This design was run with a modified .lib file in place of the original IHP SG13G2 PDK's. Gate delays, capacitances and power were changed (see the excerpt below), so these are not the results of the original IHP SG13G2. The PDK's .lef, .gds and wire RC files are unchanged.

===== src/rtl/muldiv_pkg.sv =====
// Shared types and constants for the iterative RV32M multiply/divide unit.
package muldiv_pkg;

  localparam int XLEN = 32;

  // Operation encoding, identical to the RV32M funct3 field.
  typedef enum bit [2:0] {
    MUL    = 3'd0,
    MULH   = 3'd1,
    MULHSU = 3'd2,
    MULHU  = 3'd3,
    DIV    = 3'd4,
    DIVU   = 3'd5,
    REM    = 3'd6,
    REMU   = 3'd7
  } MULDIV_OPS;

  typedef enum logic [1:0] {
    IDLE = 2'd0,
    BUSY = 2'd1,
    DONE = 2'd2
  } muldiv_state_t;

  localparam logic [XLEN-1:0] DIV_BY_ZERO_Q = 32'hFFFF_FFFF;
  localparam logic [XLEN-1:0] INT_MIN       = 32'h8000_0000;

endpackage


===== src/rtl/muldiv_signfix.sv =====
// Conditional two's-complement negate. Used both to take operand magnitudes
// and to restore the sign of products, quotients and remainders.
module muldiv_signfix #(
  parameter int W = 32
) (
  input  logic [W-1:0] din,
  input  logic         neg,
  output logic [W-1:0] dout
);

  // Negate when requested, pass through otherwise.
  always_comb begin
    dout = neg ? (~din + {{(W-1){1'b0}}, 1'b1}) : din;
  end

endmodule


===== src/rtl/muldiv_iter.sv =====
// Iterative RV32M multiply/divide unit with valid/ready handshakes.
// Multiply: radix-2 shift-add, 32 cycles. Divide: restoring, 32 cycles.
// Define MULDIV_FAST_MUL_EN to replace the iterative multiply with a
// single-cycle 33x33 signed multiplier (divide is unaffected).
module muldiv_iter
  import muldiv_pkg::*;
#(
  parameter int XLEN = 32
) (
  input  logic            clk,
  input  logic            rst_n,
  input  logic [XLEN-1:0] a,
  input  logic [XLEN-1:0] b,
  input  logic [2:0]      fn3,
  input  logic            valid_i,
  output logic            ready_o,
  input  logic            kill_i,
  output logic [XLEN-1:0] result,
  output logic            valid_o,
  input  logic            ready_i
);

  muldiv_state_t state, state_nxt;

  logic [4:0]        cnt;
  MULDIV_OPS         op_q;
  logic              sa_q, sb_q;
  logic [2*XLEN-1:0] acc;
  logic [XLEN-1:0]   mcand;
  logic [XLEN-1:0]   result_q;

  // Request decode: signedness, special divide cases, direct-to-DONE paths.
  logic            sa_in, sb_in, is_div, b_zero, ovf, special, fast_hit, direct_done, accept;
  logic [XLEN-1:0] special_res, fast_res, mag_a, mag_b;

  assign sa_in   = (fn3 == MULH) || (fn3 == MULHSU) || (fn3 == DIV) || (fn3 == REM);
  assign sb_in   = (fn3 == MULH) || (fn3 == DIV) || (fn3 == REM);
  assign is_div  = fn3[2];
  assign b_zero  = (b == '0);
  assign ovf     = ((fn3 == DIV) || (fn3 == REM)) && (a == INT_MIN) && (b == '1);
  assign special = is_div && (b_zero || ovf);
  assign accept  = (state == IDLE) && valid_i && !kill_i;

  // Division by zero dominates; fn3[1] distinguishes REM/REMU from DIV/DIVU.
  assign special_res = b_zero ? (fn3[1] ? a : DIV_BY_ZERO_Q)
                              : (fn3[1] ? '0 : INT_MIN);

`ifdef MULDIV_FAST_MUL_EN
  logic signed [XLEN:0]     fa, fb;
  logic signed [2*XLEN-1:0] fprod;
  assign fa       = {sa_in & a[XLEN-1], a};
  assign fb       = {sb_in & b[XLEN-1], b};
  assign fprod    = fa * fb;
  assign fast_hit = !is_div;
  assign fast_res = (fn3 == MUL) ? fprod[XLEN-1:0] : fprod[2*XLEN-1:XLEN];
`else
  assign fast_hit = 1'b0;
  assign fast_res = '0;
`endif

  assign direct_done = special || fast_hit;

  muldiv_signfix #(.W(XLEN)) u_mag_a (.din(a), .neg(sa_in & a[XLEN-1]), .dout(mag_a));
  muldiv_signfix #(.W(XLEN)) u_mag_b (.din(b), .neg(sb_in & b[XLEN-1]), .dout(mag_b));

  // One iteration step for each algorithm.
  logic [XLEN:0]     mul_sum, div_sh, div_diff;
  logic [2*XLEN-1:0] mul_nxt, div_nxt, prod_fix;
  logic [XLEN-1:0]   quo_fix, rem_fix, final_res;

  // Shift-add: add multiplicand into the upper half when the LSB is set, then shift right.
  always_comb begin
    mul_sum = {1'b0, acc[2*XLEN-1:XLEN]} + (acc[0] ? {1'b0, mcand} : '0);
    mul_nxt = {mul_sum, acc[XLEN-1:1]};
  end

  // Restoring divide: shift {rem,quot} left, trial-subtract divisor, keep on no borrow.
  always_comb begin
    div_sh   = {acc[2*XLEN-1:XLEN], acc[XLEN-1]};
    div_diff = div_sh - {1'b0, mcand};
    if (div_diff[XLEN])
      div_nxt = {div_sh[XLEN-1:0], acc[XLEN-2:0], 1'b0};
    else
      div_nxt = {div_diff[XLEN-1:0], acc[XLEN-2:0], 1'b1};
  end

  muldiv_signfix #(.W(2*XLEN)) u_fix_prod (.din(mul_nxt), .neg(sa_q ^ sb_q), .dout(prod_fix));
  muldiv_signfix #(.W(XLEN)) u_fix_quo (.din(div_nxt[XLEN-1:0]), .neg(sa_q ^ sb_q), .dout(quo_fix));
  muldiv_signfix #(.W(XLEN)) u_fix_rem (.din(div_nxt[2*XLEN-1:XLEN]), .neg(sa_q), .dout(rem_fix));

  // Pick the sign-corrected half/field for the captured op on the final step.
  always_comb begin
    final_res = '0;
    case (op_q)
      MUL:                  final_res = prod_fix[XLEN-1:0];
      MULH, MULHSU, MULHU:  final_res = prod_fix[2*XLEN-1:XLEN];
      DIV, DIVU:            final_res = quo_fix;
      REM, REMU:            final_res = rem_fix;
      default:              final_res = '0;
    endcase
  end

  // State register.
  always_ff @(posedge clk or negedge rst_n) begin
    if (!rst_n) state <= IDLE;
    else        state <= state_nxt;
  end

  // Next-state and handshake outputs; kill overrides everything.
  always_comb begin
    state_nxt = state;
    ready_o   = 1'b0;
    valid_o   = 1'b0;
    case (state)
      IDLE: begin
        ready_o = 1'b1;
        if (valid_i) state_nxt = direct_done ? DONE : BUSY;
      end
      BUSY: begin
        if (cnt == 5'd0) state_nxt = DONE;
      end
      DONE: begin
        valid_o = 1'b1;
        if (ready_i) state_nxt = IDLE;
      end
      default: state_nxt = IDLE;
    endcase
    if (kill_i) state_nxt = IDLE;
  end

  // Datapath: capture on accept, iterate while busy, drop result on kill.
  always_ff @(posedge clk or negedge rst_n) begin
    if (!rst_n) begin
      cnt      <= '0;
      op_q     <= MUL;
      sa_q     <= 1'b0;
      sb_q     <= 1'b0;
      acc      <= '0;
      mcand    <= '0;
      result_q <= '0;
    end else if (kill_i) begin
      cnt      <= '0;
      result_q <= '0;
    end else if (accept) begin
      op_q <= MULDIV_OPS'(fn3);
      sa_q <= sa_in & a[XLEN-1];
      sb_q <= sb_in & b[XLEN-1];
      if (special) begin
        result_q <= special_res;
        cnt      <= '0;
      end else if (fast_hit) begin
        result_q <= fast_res;
        cnt      <= '0;
      end else begin
        cnt   <= 5'd31;
        acc   <= is_div ? {{XLEN{1'b0}}, mag_a} : {{XLEN{1'b0}}, mag_b};
        mcand <= is_div ? mag_b : mag_a;
      end
    end else if (state == BUSY) begin
      acc <= op_q[2] ? div_nxt : mul_nxt;
      if (cnt == 5'd0) result_q <= final_res;
      else             cnt      <= cnt - 5'd1;
    end
  end

  assign result = result_q;

endmodule


===== config.mk =====
export PLATFORM = ihp-sg13g2
export DESIGN_NAME = muldiv_iter
export DESIGN_NICKNAME = d
export VERILOG_FILES = /design/src/rtl/muldiv_pkg.sv /design/src/rtl/muldiv_signfix.sv /design/src/rtl/muldiv_iter.sv
export SDC_FILE = /design/constraint.sdc
export NUM_CORES = 1
export LEC_CHECK = 0
export BUFFER_PORTS_ARGS = -buffer_cell sg13g2_buf_2
export CAP_MARGIN = 20
export CORE_UTILIZATION = 60
export CTS_BUF_LIST = sg13g2_buf_8
export CTS_CLUSTER_DIAMETER = 60
export DETAILED_ROUTE_END_ITERATION = 12
export GPL_TIMING_DRIVEN = 0
export LIB_FILES = /design/modified/sg13g2_stdcell_typ_1p20V_25C.lib
export PLACE_DENSITY_LB_ADDON = 0.05
export SYNTH_ARGS = -nofsm -noshare
export SYNTH_HDL_FRONTEND = slang
export SYNTH_SLANG_ARGS = --single-unit

===== constraint.sdc =====
create_clock -name clk -period 2.8 [get_ports clk]
set_input_delay 0.56 -clock clk [delete_from_list [all_inputs] [get_ports clk]]
set_output_delay 0.56 -clock clk [all_outputs]
set_load 0.03 [all_outputs]

===== ihp-sg13g2_excerpts/config.mk =====
# Excerpt of ihp-sg13g2/config.mk
# The design's config.mk overrides what is set with ?=.
export DONT_USE_CELLS += \
sg13g2_lgcp_1 \
sg13g2_sighold \
sg13g2_slgcp_1 \
sg13g2_dfrbp_2
export MIN_ROUTING_LAYER    ?= Metal2
export MAX_ROUTING_LAYER    ?= Metal5

===== ihp-sg13g2_excerpts/tech.lef =====
# Excerpt of ihp-sg13g2/lef/sg13g2_tech.lef
LAYER Metal1
  TYPE ROUTING ;
  DIRECTION HORIZONTAL ;
  PITCH 0.42 ;
  WIDTH 0.16 ;
END Metal1
LAYER Metal2
  TYPE ROUTING ;
  DIRECTION VERTICAL ;
  PITCH 0.48 ;
  WIDTH 0.20 ;
END Metal2
LAYER Metal3
  TYPE ROUTING ;
  DIRECTION HORIZONTAL ;
  PITCH 0.42 ;
  WIDTH 0.20 ;
END Metal3
LAYER Metal4
  TYPE ROUTING ;
  DIRECTION VERTICAL ;
  PITCH 0.48 ;
  WIDTH 0.20 ;
END Metal4
LAYER Metal5
  TYPE ROUTING ;
  DIRECTION HORIZONTAL ;
  PITCH 0.42 ;
  WIDTH 0.20 ;
END Metal5
# Excerpt of ihp-sg13g2/lef/sg13g2_stdcell.lef
SITE CoreSite
  CLASS CORE ;
  SIZE 0.48 BY 3.78 ;
END CoreSite

===== ihp-sg13g2_excerpts/setRC.tcl =====
# Excerpt of ihp-sg13g2/setRC.tcl
# Resistance in kohm and capacitance in pF, per um of wire. Final timing uses extracted values instead.
set_layer_rc -layer Metal2 -resistance 2.53519E-03 -capacitance 1.69121E-04
set_layer_rc -layer Metal3 -resistance 1.54329E-03 -capacitance 1.82832E-04
set_layer_rc -layer Metal4 -resistance 6.31424E-04 -capacitance 1.66454E-04
set_layer_rc -layer Metal5 -resistance 6.84051E-04 -capacitance 8.57431E-05
set_wire_rc -signal -resistance 2.07259E-03 -capacitance 1.73072E-04
set_wire_rc -clock -resistance 2.48603E-03 -capacitance 1.44812E-04

===== ihp-sg13g2_excerpts/modified/cells.lib =====
/* Modified .lib (not the original IHP SG13G2 values) */
/* Excerpt of the modified library that the flow read. Cells: for some kinds of gate, the type with
   the most instances after synthesis. It also covers part of the worst setup path after synthesis.
   Some of that path's arcs have their delay table, with only the index points near the path's slews
   and loads. Where several tables fit an arc's edges, the slowest sets its delay; tables that set
   no delay on this path are left out. Further tables are examples, with their first few index
   points only. Everything else is left out. */
/* /design/modified/sg13g2_stdcell_typ_1p20V_25C.lib (modified) */
library (sg13g2_stdcell_typ_1p20V_25C) {
  delay_model : table_lookup;
  capacitive_load_unit (1,pf);
  leakage_power_unit : "1pW";
  time_unit : "1ns";
  voltage_unit : "1V";
  nom_voltage : 1.2;
  power_lut_template (POWER_7x7ds1) {
    variable_1 : input_transition_time;
    variable_2 : total_output_net_capacitance;
  }
  lu_table_template (TIMING_DELAY_7x7ds1) {
    variable_1 : input_net_transition;
    variable_2 : total_output_net_capacitance;
  }
  power_lut_template (passive_POWER_7x1ds1) {
    variable_1 : input_transition_time;
  }
  cell (sg13g2_a21oi_1) {
    area : 9.072;
    cell_leakage_power : 198.045;
    pin (Y) {
      direction : "output";
      function : "!((A1*A2)+B1)";
      max_capacitance : 0.3;
      timing () {
        related_pin : "B1";
        timing_sense : negative_unate;
        timing_type : combinational;
        when : "(A1 * !A2)";
        cell_fall (TIMING_DELAY_7x7ds1) {
          index_1 ("0.0186, 0.0966, 0.174");
          index_2 ("0.001, 0.0234");
          values ( \
            "0.0142471, 0.047586", \
            "0.028191, 0.0771347", \
            "0.0356111, 0.0992122" \
          );
        }
      }
    }
    pin (A1) {
      direction : "input";
      capacitance : 0.00310434;
    }
    pin (A2) {
      direction : "input";
      capacitance : 0.00314097;
    }
    pin (B1) {
      direction : "input";
      capacitance : 0.00296464;
    }
  }
  cell (sg13g2_and2_1) {
    area : 9.072;
    cell_leakage_power : 167.884;
    pin (X) {
      direction : "output";
      function : "(A*B)";
      max_capacitance : 0.3;
      timing () {
        related_pin : "B";
        timing_sense : positive_unate;
        timing_type : combinational;
        cell_rise (TIMING_DELAY_7x7ds1) {
          index_1 ("0.0186, 0.0966, 0.174");
          index_2 ("0.001, 0.0234");
          values ( \
            "0.071573, 0.141104", \
            "0.1028, 0.173128", \
            "0.124089, 0.195627" \
          );
        }
      }
    }
    pin (A) {
      direction : "input";
      capacitance : 0.00294937;
    }
    pin (B) {
      direction : "input";
      capacitance : 0.0029419;
    }
  }
  cell (sg13g2_buf_1) {
    area : 7.2576;
    cell_leakage_power : 207.396;
    pin (X) {
      direction : "output";
      function : "A";
      max_capacitance : 0.3;
      timing () {
        related_pin : "A";
        timing_sense : positive_unate;
        timing_type : combinational;
        cell_fall (TIMING_DELAY_7x7ds1) {
          index_1 ("0.0186, 0.0966, 0.174");
          index_2 ("0.001, 0.0234");
          values ( \
            "0.0447936, 0.0917073", \
            "0.0726591, 0.120816", \
            "0.0896079, 0.138944" \
          );
        }
      }
    }
    pin (A) {
      direction : "input";
      capacitance : 0.0026708;
    }
  }
  cell (sg13g2_dfrbpq_1) {
    area : 48.9888;
    cell_leakage_power : 592.199;
    pin (Q) {
      direction : "output";
      function : "IQ";
      max_capacitance : 0.3;
      timing () {
        related_pin : "CLK";
        timing_sense : non_unate;
        timing_type : rising_edge;
        cell_rise (TIMING_DELAY_7x7ds1) {
          index_1 ("0.0186, 0.0966, 0.174");
          index_2 ("0.001, 0.0234, 0.039");
          values ( \
            "0.0969134, 0.137365, 0.164221", \
            "0.120207, 0.161015, 0.187943", \
            "0.136122, 0.176855, 0.203776" \
          );
        }
      }
    }
    pin (CLK) {
      direction : "input";
      capacitance : 0.0034621;
      internal_power () {
        rise_power (passive_POWER_7x1ds1) {
          index_1 ("0.0186, 0.0966, 0.174");
          values ( \
            "0.0169016, 0.0163106, 0.016351" \
          );
        }
      }
    }
    pin (D) {
      direction : "input";
      capacitance : 0.00177452;
    }
    pin (RESET_B) {
      direction : "input";
      capacitance : 0.00635832;
    }
    ff (IQ,IQN) {
      clear : "RESET_B'";
      clocked_on : "CLK";
      next_state : "D";
    }
  }
  cell (sg13g2_inv_1) {
    area : 5.4432;
    cell_leakage_power : 80.6441;
    pin (Y) {
      direction : "output";
      function : "!(A)";
      max_capacitance : 0.3;
      timing () {
        related_pin : "A";
        timing_sense : negative_unate;
        timing_type : combinational;
        cell_rise (TIMING_DELAY_7x7ds1) {
          index_1 ("0.0186, 0.0966");
          index_2 ("0.001, 0.0234");
          values ( \
            "0.0205647, 0.0848969", \
            "0.0398334, 0.127379" \
          );
        }
      }
    }
    pin (A) {
      direction : "input";
      capacitance : 0.00263805;
    }
  }
  cell (sg13g2_mux2_1) {
    area : 18.144;
    cell_leakage_power : 251.266;
    pin (X) {
      direction : "output";
      function : "(!S*A0)+(S*A1)";
      max_capacitance : 0.3;
      timing () {
        related_pin : "S";
        timing_sense : negative_unate;
        timing_type : combinational;
        when : "(A0 * !A1)";
        cell_fall (TIMING_DELAY_7x7ds1) {
          index_1 ("0.0186, 0.0966, 0.174");
          index_2 ("0.001, 0.0234");
          values ( \
            "0.11643, 0.171935", \
            "0.144473, 0.199917", \
            "0.162343, 0.217689" \
          );
        }
      }
    }
    pin (A0) {
      direction : "input";
      capacitance : 0.00319763;
    }
    pin (A1) {
      direction : "input";
      capacitance : 0.0033173;
    }
    pin (S) {
      direction : "input";
      capacitance : 0.00580786;
    }
  }
  cell (sg13g2_nand2_1) {
    area : 7.2576;
    cell_leakage_power : 114.556;
    pin (Y) {
      direction : "output";
      function : "!(A*B)";
      max_capacitance : 0.3;
      timing () {
        related_pin : "B";
        timing_sense : negative_unate;
        timing_type : combinational;
        cell_rise (TIMING_DELAY_7x7ds1) {
          index_1 ("0.0186, 0.0966");
          index_2 ("0.001, 0.0234, 0.039");
          values ( \
            "0.0166818, 0.0568493, 0.0841277", \
            "0.0329091, 0.084088, 0.112148" \
          );
        }
      }
    }
    pin (A) {
      direction : "input";
      capacitance : 0.00317452;
    }
    pin (B) {
      direction : "input";
      capacitance : 0.00327593;
    }
  }
  cell (sg13g2_nor2_1) {
    area : 7.2576;
    cell_leakage_power : 153.408;
    pin (Y) {
      direction : "output";
      function : "!(A+B)";
      max_capacitance : 0.3;
    }
    pin (A) {
      direction : "input";
      capacitance : 0.00297987;
    }
    pin (B) {
      direction : "input";
      capacitance : 0.00286068;
    }
  }
  cell (sg13g2_nor3_1) {
    area : 9.072;
    pin (Y) {
      direction : "output";
      function : "!(A+B+C)";
      max_capacitance : 0.3;
      timing () {
        related_pin : "C";
        timing_sense : negative_unate;
        timing_type : combinational;
        cell_rise (TIMING_DELAY_7x7ds1) {
          index_1 ("0.0186, 0.0966");
          index_2 ("0.001, 0.0234, 0.039");
          values ( \
            "0.0335317, 0.156101, 0.239435", \
            "0.0487561, 0.174045, 0.257707" \
          );
        }
      }
    }
    pin (A) {
      direction : "input";
      capacitance : 0.00295076;
    }
    pin (B) {
      direction : "input";
      capacitance : 0.00296181;
    }
    pin (C) {
      direction : "input";
      capacitance : 0.00284078;
    }
  }
  cell (sg13g2_o21ai_1) {
    area : 9.072;
    cell_leakage_power : 125.374;
    pin (Y) {
      direction : "output";
      function : "!((A1+A2)*B1)";
      max_capacitance : 0.3;
      timing () {
        related_pin : "A1";
        timing_sense : negative_unate;
        timing_type : combinational;
        cell_rise (TIMING_DELAY_7x7ds1) {
          index_1 ("0.0186, 0.0966, 0.174");
          index_2 ("0.001, 0.0234");
          values ( \
            "0.0701836, 0.234808", \
            "0.100116, 0.268834", \
            "0.119578, 0.297953" \
          );
        }
      }
      internal_power () {
        related_pin : "B1";
        rise_power (POWER_7x7ds1) {
          index_1 ("0.0186, 0.0966, 0.174");
          index_2 ("0.001, 0.0234, 0.039");
          values ( \
            "0.00188149, 0.00245205, 0.00244358", \
            "0.0017111, 0.00218983, 0.00223313", \
            "0.00187584, 0.00202912, 0.00218061" \
          );
        }
      }
    }
    pin (A1) {
      direction : "input";
      capacitance : 0.00357384;
    }
    pin (A2) {
      direction : "input";
      capacitance : 0.00354104;
    }
    pin (B1) {
      direction : "input";
      capacitance : 0.00340221;
    }
  }
  cell (sg13g2_or2_1) {
    area : 9.072;
    cell_leakage_power : 178.087;
    pin (X) {
      direction : "output";
      function : "(A+B)";
      max_capacitance : 0.3;
    }
    pin (A) {
      direction : "input";
      capacitance : 0.00261688;
    }
    pin (B) {
      direction : "input";
      capacitance : 0.00243495;
    }
  }
  cell (sg13g2_or4_1) {
    area : 14.5152;
    pin (X) {
      direction : "output";
      function : "(A+B+C+D)";
      max_capacitance : 0.3;
      timing () {
        related_pin : "D";
        timing_sense : positive_unate;
        timing_type : combinational;
        cell_fall (TIMING_DELAY_7x7ds1) {
          index_1 ("0.0186, 0.0966, 0.174");
          index_2 ("0.001, 0.0234, 0.039");
          values ( \
            "0.0788015, 0.127366, 0.150828", \
            "0.0932826, 0.142045, 0.165294", \
            "0.106707, 0.155693, 0.179113" \
          );
        }
      }
    }
    pin (A) {
      direction : "input";
      capacitance : 0.00274312;
    }
    pin (B) {
      direction : "input";
      capacitance : 0.00264698;
    }
    pin (C) {
      direction : "input";
      capacitance : 0.00261225;
    }
    pin (D) {
      direction : "input";
      capacitance : 0.00252523;
    }
  }
  cell (sg13g2_xnor2_1) {
    area : 14.5152;
    cell_leakage_power : 229.825;
    pin (Y) {
      direction : "output";
      function : "!(A^B)";
      max_capacitance : 0.3;
      timing () {
        related_pin : "A";
        timing_sense : non_unate;
        timing_type : combinational;
        cell_rise (TIMING_DELAY_7x7ds1) {
          index_1 ("0.0186, 0.0966");
          index_2 ("0.001, 0.0234");
          values ( \
            "0.0320937, 0.109985", \
            "0.0483433, 0.128964" \
          );
        }
      }
      internal_power () {
        related_pin : "B";
        rise_power (POWER_7x7ds1) {
          index_1 ("0.0186, 0.0966, 0.174");
          index_2 ("0.001, 0.0234");
          values ( \
            "0.00867058, 0.00863454", \
            "0.00830304, 0.00847488", \
            "0.00830912, 0.00849008" \
          );
        }
      }
    }
    pin (A) {
      direction : "input";
      capacitance : 0.00635262;
    }
    pin (B) {
      direction : "input";
      capacitance : 0.00574979;
    }
  }
}

Results with the modified .lib:
Word level (Yosys, flattened, before mapping)
Cells that the tools add are included.

Bits in registers: 140. Output and inout port bits: 34. Logic and storage cells: 111.

$add $sub $neg: 8. Equality and inequality tests: 21. Multiplexer cells: 35. Bitwise operators: 10. Reduce and logical (&&, ||, !) cells: 29.

Operator list (number): 32-bit two-way mux (15); 64-bit two-way mux (6); 32-bit by 1-bit adder with 32-bit output (second input constant) (4); 32-bit NOT (4); 32-bit one-hot mux with 4 select lines (1); 64-bit by 1-bit adder with 64-bit output (second input constant) (1); 32-bit == test (second input constant) (2); 64-bit NOT (1); 32-bit by 32-bit adder with 33-bit output (1); 33-bit by 32-bit subtractor with 33-bit output (1); 32-bit zero test (1); 5-bit two-way mux (5); 3-bit == test (second input constant) (6); 3-bit inequality test (second input constant) (5); 3-bit AND reduction (4); 2-bit two-way mux (5); 3-bit by 2-bit == test with 1-bit output (second input constant) (3); 1-bit logical OR (7); 3-bit by 1-bit == test with 1-bit output (second input constant) (2); 2-bit one-hot mux with 3 select lines (1); 3-bit nonzero test (2); 1-bit logical AND (5); 5-bit zero test (1); 5-bit by 1-bit subtractor with 5-bit output (second input constant) (1); 14 further kinds (19).

Longest topological paths before layout
Depth after elaboration: 10. Depth in mapped cells: 24. Gate-level depth less buffers: 16.

Hierarchy
A second synthesis with hierarchy kept.

Cells, all modules: 2549. Area total of the unflattened synthesis: 30951.8 sq um.

Modules (own cells, without submodules): muldiv_iter (times used 1, cells an instance 1929, area an instance 23986.3 sq um); muldiv_signfix (u_fix_quo ...) (times used 4, cells an instance 98, area an instance 1114.0 sq um); muldiv_signfix (u_fix_prod) (times used 1, cells an instance 228, area an instance 2509.3 sq um).

Least setup slack after synthesis
Ideal clock, no wire load.

Kind: input-to-reg. Start: input port a[0]. End: register acc[8]. Setup time: 0.075 ns. Arrival time: 2.277 ns. Required time: 2.725 ns. Setup slack: 0.448 ns. Cell stages on the path: 22. Cell sequence: buf_1 -> or4_1 -> buf_1 -> nor3_1 -> nand3b_1 -> or3_1 -> buf_1 -> or4_1 -> nor4_1 -> nand2b_1 -> nor2_1 -> and3_1 -> buf_1 -> nand3b_1 -> nor2_1 -> a21oi_1 -> nand2_1 -> buf_8 -> and2_1 -> buf_4 -> buf_4 -> mux2_1.

Longest elaborated chain between the ends: 7. Elaborated cells between the ends (all ways): 13.

Ends and longest elaborated chain: from (decl) (RTL line muldiv_iter.sv:12) `input logic [XLEN-1:0] a,`; branches (longest 7 deep; another with 32-bit by 1-bit adder with 32-bit output); to (signal assigned) (RTL line muldiv_iter.sv:156) `acc <= is_div ? {{XLEN{1'b0}}, mag_a} : {{XLEN{1'b0}}, mag_b};`; to (signal assigned) (RTL line muldiv_iter.sv:160) `acc <= op_q[2] ? div_nxt : mul_nxt;`; to (decl) (RTL line muldiv_iter.sv:28) `logic [2*XLEN-1:0] acc;`.

Several ways; the timed one is not identified. The select of a mux whose other input is x is not followed. A chain may end at the register's enable or synchronous reset.

Worst setup path in the final report
Start: register acc[32]. End: register result_q[30], in the netlist result[30].

Longest elaborated chain between the ends: 10. Elaborated cells between the ends (all ways): 17.

Ends and longest elaborated chain: 33-bit by 32-bit subtractor with 33-bit output (RTL line muldiv_iter.sv:80) `div_diff = div_sh - {1'b0, mcand};`; 64-bit two-way mux (RTL line muldiv_iter.sv:81) `if (div_diff[XLEN])`; 32-bit NOT (RTL line muldiv_signfix.sv:13) `dout = neg ? (~din + {{(W-1){1'b0}}, 1'b1}) : din;`; 32-bit by 1-bit adder with 32-bit output (RTL line muldiv_signfix.sv:13); 32-bit two-way mux (RTL line muldiv_signfix.sv:13); 32-bit one-hot mux with 4 select lines (*) (RTL line muldiv_iter.sv:94) `case (op_q)`; 32-bit two-way mux (*) (RTL line muldiv_iter.sv:161) `if (cnt == 5'd0) result_q <= final_res;`; 32-bit two-way mux (*) (RTL line muldiv_iter.sv:159) `end else if (state == BUSY) begin`; 32-bit two-way mux (*) (RTL line muldiv_iter.sv:144) `end else if (accept) begin`; 32-bit two-way mux (*) (RTL line muldiv_iter.sv:141) `end else if (kill_i) begin`; to (signal assigned) (RTL line muldiv_iter.sv:149) `result_q <= special_res;`; to (signal assigned) (RTL line muldiv_iter.sv:152) `result_q <= fast_res;`; to (signal assigned) (RTL line muldiv_iter.sv:161); to (decl) (RTL line muldiv_iter.sv:30) `logic [XLEN-1:0] result_q;`.

Mark *: on every way between the ends. The rest lies on a longest branch, timed or not. The select of a mux whose other input is x is not followed.

Use of the excerpt's cells after synthesis
Cells by type: o21ai_1 (number 359, total area 3256.8 sq um); nand2_1 (number 305, total area 2213.6 sq um); a21oi_1 (number 240, total area 2177.3 sq um); xnor2_1 (number 235, total area 3411.1 sq um); buf_1 (number 230, total area 1669.2 sq um); nor2_1 (number 223, total area 1618.4 sq um); dfrbpq_1 (number 140, total area 6858.4 sq um); inv_1 (number 92, total area 500.8 sq um); mux2_1 (number 89, total area 1614.8 sq um); nor3_1 (number 74, total area 671.3 sq um); and2_1 (number 38, total area 344.7 sq um); or2_1 (number 29, total area 263.1 sq um); or4_1 (number 14, total area 203.2 sq um); other types (28) (number 651, total area 7638.9 sq um); total (number 2719, total area 32441.7 sq um).

Worst setup path after synthesis, arc by arc
Ideal clock, no wire load.

Kind: input-to-reg. Input arrival: 0.5600 ns.

Arcs: buf_1 (pins A to X, edges fall to fall, input slew 0.0000 ns, load 0.0170 pF, arc delay 0.0716 ns, output arrival 0.6316 ns); or4_1 (pins B to X, edges fall to fall, input slew 0.0518 ns, load 0.0026 pF, arc delay 0.1114 ns, output arrival 0.7430 ns); buf_1 (pins A to X, edges fall to fall, input slew 0.0229 ns, load 0.0087 pF, arc delay 0.0624 ns, output arrival 0.8054 ns); nor3_1 (pins C to Y, edges fall to rise, input slew 0.0313 ns, load 0.0126 pF, arc delay 0.0997 ns, output arrival 0.9052 ns); nand3b_1 (pins B to Y, edges rise to fall, input slew 0.1185 ns, load 0.0089 pF, arc delay 0.0872 ns, output arrival 0.9924 ns); or3_1 (pins C to X, edges fall to fall, input slew 0.0681 ns, load 0.0026 pF, arc delay 0.0764 ns, output arrival 1.0688 ns); buf_1 (pins A to X, edges fall to fall, input slew 0.0188 ns, load 0.0116 pF, arc delay 0.0672 ns, output arrival 1.1359 ns); or4_1 (pins D to X, edges fall to fall, input slew 0.0386 ns, load 0.0060 pF, arc delay 0.0934 ns, output arrival 1.2294 ns); nor4_1 (pins D to Y, edges fall to rise, input slew 0.0290 ns, load 0.0064 pF, arc delay 0.0852 ns, output arrival 1.3145 ns); nand2b_1 (pins B to Y, edges rise to fall, input slew 0.1030 ns, load 0.0083 pF, arc delay 0.0615 ns, output arrival 1.3760 ns); nor2_1 (pins B to Y, edges fall to rise, input slew 0.0434 ns, load 0.0059 pF, arc delay 0.0442 ns, output arrival 1.4202 ns); and3_1 (pins A to X, edges rise to rise, input slew 0.0432 ns, load 0.0027 pF, arc delay 0.1068 ns, output arrival 1.5270 ns); buf_1 (pins A to X, edges rise to rise, input slew 0.0320 ns, load 0.0158 pF, arc delay 0.0841 ns, output arrival 1.6111 ns); nand3b_1 (pins B to Y, edges rise to fall, input slew 0.0628 ns, load 0.0095 pF, arc delay 0.0779 ns, output arrival 1.6890 ns); nor2_1 (pins A to Y, edges fall to rise, input slew 0.0676 ns, load 0.0030 pF, arc delay 0.0422 ns, output arrival 1.7312 ns); a21oi_1 (pins B1 to Y, edges rise to fall, input slew 0.0301 ns, load 0.0059 pF, arc delay 0.0242 ns, output arrival 1.7553 ns); nand2_1 (pins B to Y, edges fall to rise, input slew 0.0434 ns, load 0.0103 pF, arc delay 0.0399 ns, output arrival 1.7953 ns); buf_8 (pins A to X, edges rise to rise, input slew 0.0390 ns, load 0.0205 pF, arc delay 0.0624 ns, output arrival 1.8577 ns); and2_1 (pins B to X, edges rise to rise, input slew 0.0210 ns, load 0.0046 pF, arc delay 0.0836 ns, output arrival 1.9412 ns); buf_4 (pins A to X, edges rise to rise, input slew 0.0336 ns, load 0.0339 pF, arc delay 0.0900 ns, output arrival 2.0312 ns); buf_4 (pins A to X, edges rise to rise, input slew 0.0432 ns, load 0.0586 pF, arc delay 0.1116 ns, output arrival 2.1428 ns); mux2_1 (pins S to X, edges rise to fall, input slew 0.0632 ns, load 0.0018 pF, arc delay 0.1344 ns, output arrival 2.2772 ns).

Arrival time: 2.2772 ns. Required time: 2.7252 ns. Setup slack: 0.4480 ns.

Results with the modified .lib:
==> results.md <==
* Final setup fails at 0
* Core ar. at 0.0535 mm²
* Syn Nets at between 2000 and 3000
* Diode count at 0
* Max-Cap Viols at 0
* Global-route wire length before repair at 156 mm
* Area after DPL at between 0.03 and 0.04 mm²
* Layout net count at 3195
* Most area-consuming cells after synthesis: dfrbpq_1, xnor2_1, o21ai_1, nand2_1, a21oi_1
* DR vias/cell at slightly above 7
* Number of synthesis warnings at 1
* Commonest non-fill, non-tap cells in the layout: buf_1, o21ai_1, nand2_1
* Worst slew pin tran at about 370 ps
* Commonest non-fill, non-tap cell in the layout: buf_1
* Global Route Usage Sum at between 10% and 20%
* Area of the multi-input gates at 0.0224 mm²
* Worst setup EP type: flop
* Primary FF master, synth: dfrbpq_1
* Mapped Area at between 0.03 and 0.04 mm²
* GRT Metal4 Usage at just over 5%
* PD cells at approximately 530 mW/mm²
* Initial antenna violation count at 0
* Worst path most repeated cell: buf_1
* Clk Tree Root Cell: buf_8
* GRT Metal3 Usage at approximately 30%
* Synth Register Bits at 140
* Internal power at around 0.012 W
* F_max at about 360 MHz
* Register area share after synthesis at 21.1%
* Crit-path max cell delay at around 180 ps
* Total number of clock tree sinks at 140
* Final HPWL DP at approximately 89 mm
* # IOs at 106
* RSZ-0062 raised after global routing: yes
* IR drop worst, VDD at 21200 µV
* Skew final at 8.29 ps
* Leakage at 1790 nW
* Final Hold Fails at 0
* P_sw at slightly below 0.008 W
* Vias in the first global route at around 21000
* Iter 0 DRT Violations at 2384
* Area fraction of the dominant cell type after synthesis at between 20% and 30%
* Switching share of power at a little under 40%
* GR Overflow Total at 0
* Tap Count at 0
* Failing checks: max-fanout violations
* Register area at just under 0.007 mm²
* Vias at between 20000 and 25000
* Clk slew on worst S/H paths at approximately 30 ps
* CP max FO at 8
* Max-slew violation count at 0
* CP arrival at 2960 ps
* Clk buf depth at 3
* Die H at roughly 270 µm
* H-tree Lvls at 5
* DRT Pass-1 Iters at 5
* Status: complete, but fails checks
* CP Launch Type: flop
* Remaining DRCs at 0
* Combinational power share at between 50% and 60%
* Setup TNS at 0 ps
* Routed Antenna Nets at 0
* WL final at 109 mm
* Max-fanout violation count at 1
* Cts bufs inserted at 49
* Fill cells at approximately 2800
* Hold/Removal Path Class: reg2reg
* Metal2 usage in global routing at roughly 43%
* Flop pwr share at between 20% and 30%
* # port buffers at 90
* Pin count of the biggest net entering global routing at 17
* Max-slew headroom at 85.1%
* Area delta synth->final at 13.9%
* Mean Syn Cell Area at around 12 µm²
* Chip width at 268 µm
* Clock network fraction of total power at ~14%
* DR WL/cell at about 35 µm
* Die ar. at approximately 0.072 mm²
* Post-route minimum period at between 2000 and 3000 ps
* Starting Density at about three fifths
* Req. time, crit path at approximately 3000 ps
* Synth unique cells at between 40 and 50
* Part of the cycle the worst path needs at a little over nine tenths
* Hold buffer count at CTS at 0
* GP Congestion at about 0.63
* Area leader, netlist: dfrbpq_1
* Kind of critical path: reg2reg
* Num rows at slightly above 60
* Clk Latency, worst-skew pair at 280 ps
* Post-route cell area at 0.0369 mm²
* Ratio of cells with drive above 1 in the final layout at under 10%
* Mapped Cells at approximately 2700
* Grt peak-use layer: Metal2
* CTS tree: built
* Slowest cell on crit path: a221oi_1
layer usage:
| metal | vias up | wire length (µm) | share of wire, % |
|---|---|---|---|
| Metal5 | - | 1550 | 1.4 |
| Metal2 | 10500 | 43400 | 40 |
| Metal1 | 10200 | - | - |
| Metal4 | 130 | 16900 | 16 |
| Metal3 | 1877 | 46900 | 43 |
worst paths after layout:
kind,start,endpoint,slack (ps),depth (start not counted)
max reg2reg,acc[32],result[30],30,32
max in group asynchronous,rst_n,acc[41],1430,5
min reg2reg,cnt[2],cnt[2],180,2
min,cnt[2],cnt[2],180,2
min in group asynchronous,rst_n,acc[32],780,3
max,acc[32],result[30],30,32
state kept, by name, indices dropped and copies added (netlist names):
signal / count
acc: 64
result: 32
sb_q: 1
mcand: 32
sa_q: 1
cnt: 5
op_q: 3
state: 2
Yosys cell counts, types with 12 or more instances:
cell	number
a21oi_1	240
inv_1	92
nand2b_1	64
nand4_1	27
nand2_1	305
xnor2_1	235
and2_1	38
nand3_1	89
nor3_1	74
mux2_1	89
or4_1	14
dfrbpq_1	140
and4_1	13
a21o_1	36
nor2_1	223
a22oi_1	42
nor4_1	33
xor2_1	80
o21ai_1	359
or2_1	29
buf_2	61
buf_1	230
nor2b_1	40
and3_1	19
or3_1	12
a221oi_1	80
buf_4	14
critical path, delay by kind of cell (launching register included):
family          cells  cell delay (ps)
mux                 1              120
compound gates      5              550
simple gates        6              610
buf+inv            20             1270
flops               1              110
kinds of logic (layout without fill, tap and decap cells):
logic type,after synthesis,count (layout),share of synthesized area [%]
simple gates,1002,1002,26.5
flops,140,140,21.1
xor+xnor,315,315,14.1
buf+inv,414,828,10.1
compound gates,759,759,23.2
mux,89,89,4.98
power groups by stage:
stage | logic, W | registers (W) | clock network (W)
5_1_grt | 0.0121 | 0.00536 | 0.00283
3_5_place_dp | 0.0103 | 0.00536 | 0
2_1_floorplan | 0.00729 | 0.00534 | 0
4_1_cts | 0.0106 | 0.00533 | 0.00272
3_3_place_gp | 0.00957 | 0.00536 | 0
6_report | 0.0115 | 0.00534 | 0.00275
stage by stage:
| stage | std cells | util (%) | hold slack [ps] | power, W | setup WS (ps) |
|---|---|---|---|---|---|
| final | 3133 | 69.1 | 178 | 0.0196 | 32.5 |
| after global routing | 3133 | 69.1 | 188 | 0.0203 | -118 |
| after CTS | 3090 | 67.8 | 179 | 0.0186 | 8.60 |
| after detailed placement | 3021 | 65.1 | 175 | 0.0156 | -1100 |
| after global placement | 2809 | 62.2 | 173 | 0.0149 | -83.2 |
| after floorplan | 2719 | - | 164 | 0.0126 | 448 |
layout make-up:
class | instances | share of cell area [%]
multi-input cells | 2165 | 60.7
flip-flops and latches | 140 | 18.6
plain buffers | 311 | 7.44
inverters | 99 | 1.51
clock buffers | 49 | 3.13
clock inverters | 12 | 0.177
repair buffers | 357 | 8.48
repair_timing:
item,4_1_cts,5_1_grt
pin swaps,10,29
setup buffers,8,47
resized for setup,51,63
endpoints found under the setup margin,73,68
(Power assumes the default switching activity.)
